--- src/rtl/sa_pkg.sv ---
// Shared constants, FSM state type and row-unpack helper for the systolic-array result drain.
package sa_pkg;

  localparam int N        = 8;
  localparam int DATA_W   = 16;
  localparam int ROW_W    = $clog2(N);
  localparam int ROW_BITS = N * DATA_W;
  localparam int ARR_BITS = N * N * DATA_W;

  typedef enum logic [1:0] {
    ST_IDLE,
    ST_WAIT,
    ST_SEND
  } drain_state_t;

  // Row r of the flattened array: Y_rc lives at bits [(r*N+c)*DATA_W +: DATA_W].
  function automatic logic [ROW_BITS-1:0] get_row(input logic [ARR_BITS-1:0] y,
                                                  input logic [ROW_W-1:0]    r);
    return y[int'(r)*ROW_BITS +: ROW_BITS];
  endfunction

endpackage

--- src/rtl/sa_row_mux.sv ---
// Selects one row of the captured snapshot for the output stream; all outputs read 0 when
// no row is being offered.
module sa_row_mux
  import sa_pkg::*;
(
  input  logic [ARR_BITS-1:0] i_snap,
  input  logic [ROW_W-1:0]    i_row,
  input  logic                i_valid,
  output logic [ROW_BITS-1:0] o_data,
  output logic [ROW_W-1:0]    o_row,
  output logic                o_last
);

  always_comb begin
    o_data = '0;
    o_row  = '0;
    o_last = 1'b0;
    if (i_valid) begin
      o_data = get_row(i_snap, i_row);
      o_row  = i_row;
      o_last = (i_row == ROW_W'(N - 1));
    end
  end

endmodule

--- src/rtl/sa_result_drain.sv ---
// Waits a fixed settle time after a matmul START, snapshots the whole result array, then
// streams it out one row per valid/ready beat so the array can be reloaded meanwhile.
module sa_result_drain
  import sa_pkg::*;
#(
  parameter int SETTLE_CYCLES = 22,
  parameter bit RELU_EN       = 1'b0
) (
  input  logic                i_clk,
  input  logic                i_rst_n,
  input  logic                i_start,
  input  logic [ARR_BITS-1:0] i_y_in,
  output logic                o_out_valid,
  input  logic                i_out_ready,
  output logic [ROW_BITS-1:0] o_out_data,
  output logic [ROW_W-1:0]    o_out_row,
  output logic                o_out_last,
  output logic                o_busy,
  output logic                o_done,
  output logic                o_err_ovr
);

  drain_state_t        r_state;
  logic [7:0]          r_cnt;
  logic [ROW_W-1:0]    r_row;
  logic [ARR_BITS-1:0] r_snap;
  logic                r_done;
  logic                r_err;

  drain_state_t        w_next_state;
  logic [7:0]          w_next_cnt;
  logic [ROW_W-1:0]    w_next_row;
  logic                w_next_done;
  logic                w_capture;
  logic                w_busy;
  logic                w_valid;
  logic [ARR_BITS-1:0] w_snap_in;

  assign w_busy  = (r_state != ST_IDLE);
  assign w_valid = (r_state == ST_SEND);

  // Optional ReLU at capture: any word whose sign bit is set is stored as zero.
  always_comb begin
    w_snap_in = i_y_in;
    if (RELU_EN) begin
      for (int i = 0; i < N * N; i++) begin
        if (i_y_in[i*DATA_W + DATA_W - 1]) begin
          w_snap_in[i*DATA_W +: DATA_W] = '0;
        end
      end
    end
  end

  always_comb begin
    w_next_state = r_state;
    w_next_cnt   = r_cnt;
    w_next_row   = r_row;
    w_next_done  = 1'b0;
    w_capture    = 1'b0;
    unique case (r_state)
      ST_IDLE: begin
        if (i_start) begin
          w_next_state = ST_WAIT;
          w_next_cnt   = 8'(SETTLE_CYCLES - 1);
        end
      end
      ST_WAIT: begin
        if (r_cnt == 8'd0) begin
          w_next_state = ST_SEND;
          w_next_row   = '0;
          w_capture    = 1'b1;
        end else begin
          w_next_cnt = r_cnt - 8'd1;
        end
      end
      ST_SEND: begin
        if (i_out_ready) begin
          if (r_row == ROW_W'(N - 1)) begin
            w_next_state = ST_IDLE;
            w_next_row   = '0;
            w_next_done  = 1'b1;
          end else begin
            w_next_row = r_row + 1'b1;
          end
        end
      end
      default: begin
        w_next_state = ST_IDLE;
      end
    endcase
  end

  // A START seen while busy never disturbs the running drain; it only latches the overrun flag.
  always_ff @(posedge i_clk or negedge i_rst_n) begin
    if (!i_rst_n) begin
      r_state <= ST_IDLE;
      r_cnt   <= '0;
      r_row   <= '0;
      r_snap  <= '0;
      r_done  <= 1'b0;
      r_err   <= 1'b0;
    end else begin
      r_state <= w_next_state;
      r_cnt   <= w_next_cnt;
      r_row   <= w_next_row;
      r_done  <= w_next_done;
      if (w_capture) begin
        r_snap <= w_snap_in;
      end
      if (i_start && w_busy) begin
        r_err <= 1'b1;
      end
    end
  end

  sa_row_mux u_row_mux (
    .i_snap  (r_snap),
    .i_row   (r_row),
    .i_valid (w_valid),
    .o_data  (o_out_data),
    .o_row   (o_out_row),
    .o_last  (o_out_last)
  );

  assign o_out_valid = w_valid;
  assign o_busy      = w_busy;
  assign o_done      = r_done;
  assign o_err_ovr   = r_err;

endmodule

--- config.mk ---
export PLATFORM = asap7
export DESIGN_NAME = sa_result_drain
export DESIGN_NICKNAME = d
export VERILOG_FILES = /design/src/rtl/sa_pkg.sv /design/src/rtl/sa_row_mux.sv /design/src/rtl/sa_result_drain.sv
export SDC_FILE = /design/constraint.sdc
export NUM_CORES = 1
export LEC_CHECK = 0
export ABC_AREA = 1
export BUFFER_PORTS_ARGS = -buffer_cell BUFx2_ASAP7_75t_R
export CORE_ASPECT_RATIO = 1.4
export CORE_UTILIZATION = 55
export CORNER = WC
export DETAILED_ROUTE_END_ITERATION = 16
export PLACE_DENSITY = 0.8
export SYNTH_ARGS = -nofsm -noshare
export SYNTH_HDL_FRONTEND = slang
export SYNTH_SLANG_ARGS = --single-unit
--- constraint.sdc ---
# times in ps, capacitances in fF
create_clock -name i_clk -period 1070 [get_ports i_clk]
set_input_delay 53.5 -clock i_clk [delete_from_list [all_inputs] [get_ports i_clk]]
set_output_delay 53.5 -clock i_clk [all_outputs]
set_load 2 [all_outputs]
==> flow_summary.toml, run 1 <==
[run_status]
status = "finished clean"

[timing]
maxSlewHeadroom = 0.0347
fin_skew_ps = 15.2
setup-violations-final = 0
rsz0062_at_grt = "false"
tns_ps = 0
finalHoldViolCount = 0
fin_crit_sh = 0.895
fin_ws_ps = 112
drv_slew = 0
hold_ws_ps = 6.19
finalCriticalPeriod_ps = 958
fmax_mhz = 1040
worst_pin_slew_ps = 309

[route]
drc_errors = 0
wl_per_cell_um = 2.89
ant_nets = 0
drtPass1Iterations = 4
drt_wl_total_mm = 29.5
drtIter0Drc = 2164
num_vias = 75600
viasPerCell = 7.41

[grt]
grt_pass1_vias = 60800
grt_overflow_total = 0
grt_pass1_wl_mm = 37.4
grt_max_degree = 100
track_usage = 0.189

[worst_hold_path]
min-delay-path-class = "primary input to register"

[critical_path]
path_max_fanout = 73
critPathLaunchType = "register"
path_class = "register to output pin"
critPathRequiredTime_ps = 1017
slowest_delay_ps = 119
end_kind = "output pin"
critPathBufInv = 4
path_delay_family = "buffers and inverters"
arrival_ps = 904
crit_top_cell = "BUFx2"
crit_chain = "BUFx5 -> NOR2x1 -> BUFx6f -> BUFx2 -> AO22x1 -> OAI21x1 -> NAND2x1 -> BUFx2"
cp_slowest_cell = "NOR2x1"

[cells_and_area]
layout.cells.non_filler = 10200
drive_above_1_share = 0.505
final_nets = 10800
multi_input_area_um2 = 329
diodes = 0
synthToLayoutAreaGrowth_pct = 40.6
fillCellCount = 4841
seqCellArea_um2 = 394

[clocking]
cts_buffers = 54
clkSinkCount = 1039
cts-root-buf = "BUFx16f"
insertion_delay_ps = 131
clock_path_buffers = 3
htreeDepth = 2
clkTransAtPathRegs_ps = 33
tritoncts = "done"

[logic_synthesis]
ys_seq_area_frac = 0.498
yosysUniqueCellTypes = 30
synth_top_flop_cell = "DFFASRHQNx1"
synth_common_cells = "NAND2x1 (1171), DFFASRHQNx1 (1039), OA21x2 (1024), INVx1 (532), OAI21x1 (268)"
synth_top_area_frac = 0.498
yosys-top-cells-area = "DFFASRHQNx1 (50%), OA21x2 (13%), NAND2x1 (13%)"
synthCells = 5244
synth.largest_area_cell = "DFFASRHQNx1"
syn_area_um2 = 792
async_reset_ff_frac = 1.00
yosysMostFrequentCell = "NAND2x1"
synth_area_per_cell_um2 = 0.151
yosys_register_bits = 1039
ys_warn_count = 1

[die]
die_x_um = 34.1
ioPinCount = 1164
rows = 165
initial_core_util = 0.555
dieArea_mm2 = 0.00160
die_h_um = 46.9
core_mm2 = 0.00143

[placement]
hpwl_mm = 17.2
dp_cells = 7564
io_buffer_count = 1163
dp_slack_ps = 314
gp_congestion = 0.605

[power_and_ir_drop]
total_leakage_power_nw = 10600
power_frac_clock = 0.145
p_per_area_mw_per_mm2 = 4840
p_seq_frac = 0.381
power.total_w = 0.00539
sw_frac_of_total = 0.358
irDropWorstVdd_uv = 3070
combPwrFrac = 0.474
p_int_w = 0.00345
p_sw_w = 0.00193

[run]
cap_violations = 0
==> kinds of logic (layout without fill, tap and decap cells) <==
kind of cell           count (synthesis)  count (layout)  share of synthesized area
AO/OA/AOI/OAI                       2073            2073                      0.282
XOR/XNOR                               2               2                   0.000405
buffers and inverters                933            4436                     0.0873
flip-flops                          1039            1039                      0.498
other                                  1            1039                  0.0000553
AND/OR/NAND/NOR                     1196            1196                      0.133
==> power by group through the flow <==
stage               clock network [W]  registers [W]  logic [W]
floorplan                           0        0.00196    0.00180
global placement                    0        0.00202    0.00201
detailed placement                  0        0.00203    0.00203
CTS                          0.000771        0.00201    0.00235
global route                 0.000800        0.00207    0.00262
finish                       0.000782        0.00205    0.00256
==> layout by cell type, fill, tap and decap left out, types with 3 or more instances in the layout <==
master / n
BUFx2: 3748
NAND2x1: 1171
DFFASRHQNx1: 1039
TIEHIx1: 1039
OA21x2: 1024
INVx1: 530
OAI21x1: 268
AOI21x1: 262
AO21x1: 258
AO22x1: 256
BUFx24: 50
BUFx6f: 27
BUFx5: 19
BUFx3: 18
BUFx8: 13
NOR2x1: 9
BUFx10: 6
AND3x1: 5
INVx4: 5
INVx3: 5
BUFx16f: 5
AND2x2: 3
AOI22x1: 3
INVx5: 3
==> per-stage QoR <==
step,instance area (um^2),utilization
after floorplan,837,-
after global placement,899,0.630
after detailed placement,899,0.630
after CTS,1040,0.729
after global routing,1110,0.780
final,1110,0.780
==> registers in the layout, summed over array words and instances, names as in the netlist <==
name and cells:
o_done 1, o_err_ovr 1, r_cnt 8, r_row 3, r_snap 1024, r_state 2
==> worst register-to-register path: cells and delay by family (launching register included) <==
| family | cells | stage delay, ps |
|---|---|---|
| flip-flops | 1 | 125 |
| AO/OA/AOI/OAI | 1 | 79 |
| buffers and inverters | 5 | 377 |
| AND/OR/NAND/NOR | 2 | 157 |
==> timing repair <==
| item | CTS | global route |
|---|---|---|
| hold buffers | 1534 | 1003 |
| endpoints found under the setup margin | 0 | 0 |
| setup buffers | 0 | 0 |
| endpoints found under the hold margin | 1077 | 500 |
==> final cells by class <==
class                   count  share of cell area
flip-flops and latches   1039               0.354
multi-input cells        3271               0.295
repair buffers           3804               0.252
tie cells                1039              0.0408
clock buffers              82              0.0246
inverters                 535              0.0212
well taps                 413              0.0108
clock inverters            15             0.00174
==> per-layer routing <==
metal | global-route usage | wire length (um) | vias to the layer above
M1 | - | - | 25100
M4 | 0.102 | 6190 | 1306
M2 | 0.401 | 7040 | 38900
M3 | 0.370 | 14400 | 10200
M7 | 0.000481 | 1 | -
M6 | 0 | 27 | 4
M5 | 0.0637 | 1760 | 40
==> final timing paths <==
kind	start	slack, ps	endpoint	cells past startpoint
worst max-delay path	r_row[0]$_DFFE_PN0P_	112	o_out_data[99]	8
worst min-delay path	i_y_in[177]	6	r_snap[177]$_DFFE_PN0P_	4
worst max register to register	r_state[0]$_DFFE_PN0P_	300	r_snap[266]$_DFFE_PN0P_	8
worst min register to register	r_cnt[2]$_DFFE_PN0P_	96	r_cnt[2]$_DFFE_PN0P_	1
max in group asynchronous	i_rst_n	759	r_snap[932]$_DFFE_PN0P_	5
min in group asynchronous	i_rst_n	26	r_snap[228]$_DFFE_PN0P_	4
(Power assumes the default switching activity.)
==> inputs of run 2 (changes only) <==
--- a/config.mk
+++ b/config.mk
@@ -6,12 +6,13 @@
 export NUM_CORES = 1
 export LEC_CHECK = 0
 export ABC_AREA = 1
-export BUFFER_PORTS_ARGS = -buffer_cell BUFx2_ASAP7_75t_R
 export CORE_ASPECT_RATIO = 1.4
 export CORE_UTILIZATION = 55
 export CORNER = WC
 export DETAILED_ROUTE_END_ITERATION = 16
-export PLACE_DENSITY = 0.8
+export DONT_BUFFER_PORTS = 1
+export MAX_ROUTING_LAYER = M5
+export PLACE_DENSITY = 0.73
 export SYNTH_ARGS = -nofsm -noshare
 export SYNTH_HDL_FRONTEND = slang
 export SYNTH_SLANG_ARGS = --single-unit
==> flow_summary.toml, run 2 (synthesis results as in run 1) <==
[run_status]
status = "complete, but fails checks"
violations = "hold timing, slew limit"

[die]
dieArea_mm2 = 0.00160
ioPinCount = 1164
die_h_um = 46.9
initial_core_util = 0.555
core_mm2 = 0.00143
die_x_um = 34.1
rows = 165

[cells_and_area]
fillCellCount = 5456
seqCellArea_um2 = 394
synthToLayoutAreaGrowth_pct = 33.3
drive_above_1_share = 0.458
final_common_cell = "BUFx2"
final_cell_mix = "BUFx2 (2893), NAND2x1 (1171), DFFASRHQNx1 (1039), TIEHIx1 (1039), OA21x2 (1024)"
finish.utilization = 0.739
multi_input_area_um2 = 329
diodes = 0
final_nets = 9922
top_register = "r_snap"
top_regs = "r_snap: 1024 flops, r_cnt: 8 flops, r_row: 3 flops"
largest_reg_flops = 1024

[power_and_ir_drop]
total_leakage_power_nw = 9730
power.total_w = 0.00559
p_per_area_mw_per_mm2 = 5300
irDropWorstVdd_uv = 3490

[clocking]
clkSinkCount = 1039
cts-root-buf = "BUFx16f"
cts_buffers = 55
clkTransAtPathRegs_ps = 25
clock_path_buffers = 3
ctsHoldBuffers = 1299
insertion_delay_ps = 129
tritoncts = "done"
cts_setup_buffers = 0
htreeDepth = 2

[critical_path]
path_class = "register to output pin"
arrival_ps = 875
path_max_fanout = 62
end_kind = "output pin"
reg2reg_depth = 8
critPathRequiredTime_ps = 1017
critPathLaunchType = "register"

[timing]
rsz0062_at_grt = "false"
drv_slew = 98
fin_crit_sh = 0.868
tns_ps = 0
setup-violations-final = 0
worst_pin_slew_ps = 351
fmax_mhz = 1080
finalHoldViolCount = 395
hold_ws_ps = -18.7
maxSlewHeadroom = -0.0962
finalCriticalPeriod_ps = 928
fin_skew_ps = 12.3

[route]
wl_per_cell_um = 2.89
drtIter0Drc = 2302
drt_wl_total_mm = 27.0
ant_nets = 0
drtPass1Iterations = 4
num_vias = 70100
drc_errors = 0
viasPerCell = 7.50

[grt]
grt_overflow_total = 0
grt_pass1_vias = 52100
grt_pass1_wl_mm = 33.0
grt_max_degree = 176
track_usage = 0.220

[worst_hold_path]
min-delay-path-class = "primary input to register"
hold_path_depth = 3

[run]
cap_violations = 0

[placement]
hpwl_mm = 16.2
io_buffer_count = 0
gp_congestion = 0.666
==> run 2: cell types whose count changed in the layout (fill, tap and decap cells not counted), sizes merged <==
| cell | change |
|---|---|
| BUF | -858 |
| INV | +8 |
| CKINVDC | +2 |
==> run 2: power by group <==
part	total, W	internal [W]	switching (W)
Sequential	0.00204	0.00163	0.000406
Clock	0.000794	0.000460	0.000333
Combinational	0.00276	0.00154	0.00121
==> run 2: path summary, 6_finish.rpt <==
| path | from | endpoint | slack, ps |
|---|---|---|---|
| worst max-delay path | r_row[0]$_DFFE_PN0P_ | o_out_data[3] | 142 |
| worst min-delay path | i_y_in[631] | r_snap[631]$_DFFE_PN0P_ | -19 |
| worst max register to register | r_state[0]$_DFFE_PN0P_ | r_snap[312]$_DFFE_PN0P_ | 287 |
| worst min register to register | r_cnt[2]$_DFFE_PN0P_ | r_cnt[2]$_DFFE_PN0P_ | 99 |
| max in group asynchronous | i_rst_n | r_snap[133]$_DFFE_PN0P_ | 518 |
| min in group asynchronous | i_rst_n | r_snap[320]$_DFFE_PN0P_ | 24 |
==> run 2: cell type report <==
class,instances,share of cell area
well taps,413,0.0114
flip-flops and latches,1039,0.373
clock inverters,25,0.00307
repair buffers,2953,0.209
tie cells,1039,0.0431
multi-input cells,3271,0.311
clock buffers,75,0.0259
inverters,535,0.0224
==> run 2: worst max-delay path, cell delays in order, from the launching register on <==
cell and delay (ps):
DFFASRHQNx1 118, BUFx5 84, NOR2x1 101, BUFx3 80, BUFx2 129, AO22x1 87
OAI21x1 24, NAND2x1 45
==> run 2: per-stage QoR <==
stage / worst slack [ps] / area (um^2) / hold WS [ps] / cells
after CTS: 175 / 940 / -81.0 / 7789
after floorplan: 596 / 837 / 25.3 / 6282
after detailed placement: 327 / 815 / 29.4 / 6390
after global placement: 326 / 815 / 29.4 / 6390
after global routing: 109 / 1050 / -30.9 / 9350
final: 142 / 1050 / -18.7 / 9350
==> run 2: metal layers <==
metal / up-vias / global-route usage / wire length, um
M2: 37100 / 0.366 / 7030
M1: 23400 / - / -
M3: 8641 / 0.319 / 13300
M5: 0 / 0.0522 / 1120
M6: 0 / - / 0
M7: - / - / 0
M4: 954 / 0.102 / 5570
==> inputs of run 3 (changes only) <==
--- a/config.mk
+++ b/config.mk
@@ -13,6 +13,7 @@
 export DONT_BUFFER_PORTS = 1
 export MAX_ROUTING_LAYER = M5
 export PLACE_DENSITY = 0.73
+export SKIP_CTS_REPAIR_TIMING = 1
 export SYNTH_ARGS = -nofsm -noshare
 export SYNTH_HDL_FRONTEND = slang
 export SYNTH_SLANG_ARGS = --single-unit
==> constraint.sdc (replaced) <==
# times in ps, capacitances in fF
create_clock -name i_clk -period 1020 [get_ports i_clk]
set_input_delay 51 -clock i_clk [delete_from_list [all_inputs] [get_ports i_clk]]
set_output_delay 51 -clock i_clk [all_outputs]
set_load 2 [all_outputs]
==> flow_summary.toml, run 3 (synthesis results as in run 1) <==
[grt]
grt.m3_usage = 0.283
grt_pass1_wl_mm = 30.5
grt_util_m4 = 0.122
track_usage = 0.206
grt_pass1_vias = 45200
grt_max_degree = 176
top_usage_layer = "M2"
grt_overflow_total = 0
use_m2 = 0.329

[clocking]
cts-root-buf = "BUFx16f"
tritoncts = "done"
cts_buffers = 54
htreeDepth = 2
insertion_delay_ps = 130
clkSinkCount = 1039
clock_path_buffers = 3
clkTransAtPathRegs_ps = 24

[cells_and_area]
diodes = 0
final_cell_mix = "BUFx2 (1345), NAND2x1 (1171), DFFASRHQNx1 (1039), TIEHIx1 (1039), OA21x2 (1024)"
top_register = "r_snap"
synthToLayoutAreaGrowth_pct = 19.0
multi_input_area_um2 = 329
drive_above_1_share = 0.344
final_common_cell = "BUFx2"
final_nets = 8371
fillCellCount = 6853
design_area_um2 = 942
top_regs = "r_snap: 1024 flops, r_cnt: 8 flops, r_row: 3 flops"
seqCellArea_um2 = 394
largest_reg_flops = 1024

[timing]
setup-violations-final = 0
fmax_mhz = 1110
rsz0062_at_grt = "false"
hold_ws_ps = -73.4
fin_crit_sh = 0.883
fin_skew_ps = 14.4
drv_slew = 279
finalHoldViolCount = 1031
tns_ps = 0
worst_pin_slew_ps = 433
finalCriticalPeriod_ps = 901
maxSlewHeadroom = -0.354

[power_and_ir_drop]
p_per_area_mw_per_mm2 = 5800
irDropWorstVdd_uv = 3240
power.total_w = 0.00547
total_leakage_power_nw = 8280

[die]
die_x_um = 34.1
ioPinCount = 1164
die_h_um = 46.9
core_mm2 = 0.00143
rows = 165
initial_core_util = 0.555
dieArea_mm2 = 0.00160

[placement]
place_area_um2 = 815
gp_congestion = 0.673
io_buffer_count = 0
hpwl_mm = 16.1

[critical_path]
cp_slowest_cell = "BUFx5"
critPathLaunchType = "register"
slowest_delay_ps = 140
end_kind = "output pin"
arrival_ps = 850
crit_chain = "BUFx5 -> BUFx5 -> BUFx3 -> AO21x1 -> AOI21x1 -> OAI21x1 -> NAND2x1"
crit_top_cell = "BUFx5"
path_class = "register to output pin"
path_max_fanout = 79
critPathRequiredTime_ps = 969

[route]
ant_nets = 0
viasPerCell = 7.54
num_vias = 58800
drtPass1Iterations = 6
drc_errors = 0
wl_per_cell_um = 2.95
drt_wl_total_mm = 23.0
drtIter0Drc = 1661

[run]
cap_violations = 0

[run_status]
violations = "hold timing, slew limit"
status = "complete, but fails checks"

[worst_hold_path]
min-delay-path-class = "primary input to register"
## run 3: changes by cell type in the layout (fill, tap and decap cells not counted), sizes merged
cell | previous run | this run
INV | 556 | 557
CKINVDC | 4 | 2
BUF | 3028 | 1480
## run 3: stage by stage
stage	setup WS (ps)	std cells	hold WS [ps]	util
after floorplan	549	6282	22.8	-
after global placement	281	6393	27.0	0.572
after detailed placement	277	6393	27.2	0.572
after CTS	128	6494	-124	0.592
after global routing	96.9	7801	-79.8	0.661
final	119	7801	-73.4	0.661
## run 3: layer usage
metal  vias to the layer above  wire, um
M3                        5580     10700
M7                           -         0
M2                       32200      6440
M6                           0         0
M5                           0      1140
M4                         709      4730
M1                       20300         -
## run 3: worst paths after layout
path / start / end / slack [ps] / depth (start not counted)
worst max-delay path: r_row[0]$_DFFE_PN0P_ / o_out_data[109] / 119 / 7
worst min-delay path: i_y_in[472] / r_snap[472]$_DFFE_PN0P_ / -73 / 1
worst max register to register: r_state[0]$_DFFE_PN0P_ / r_snap[503]$_DFFE_PN0P_ / 273 / 8
worst min register to register: r_cnt[2]$_DFFE_PN0P_ / r_cnt[2]$_DFFE_PN0P_ / 95 / 1
max in group asynchronous: i_rst_n / r_cnt[5]$_DFFE_PN0P_ / 368 / 8
min in group asynchronous: i_rst_n / r_snap[318]$_DFFE_PN0P_ / -4 / 3
## run 3: where the power goes
| part | total (W) | internal [W] | leakage [nW] | switching (W) |
|---|---|---|---|---|
| Clock | 0.000822 | 0.000480 | 642 | 0.000341 |
| Combinational | 0.00253 | 0.00141 | 5090 | 0.00111 |
| Sequential | 0.00212 | 0.00171 | 2550 | 0.000399 |
| Total | 0.00547 | 0.00361 | 8280 | 0.00185 |
## run 3: layout make-up
type,instances,share of cell area
flip-flops and latches,1039,0.418
well taps,413,0.0128
repair buffers,1403,0.116
clock buffers,77,0.0290
inverters,535,0.0250
tie cells,1039,0.0482
multi-input cells,3271,0.349
clock inverters,24,0.00274
## run 3: critical path, delay by kind of cell (launching register included)
family,cells,cell delay [ps]
DFF,1,111
and+or+nand+nor,1,36
AOI/OAI and AO/OA,3,119
buffers and inverters,3,371
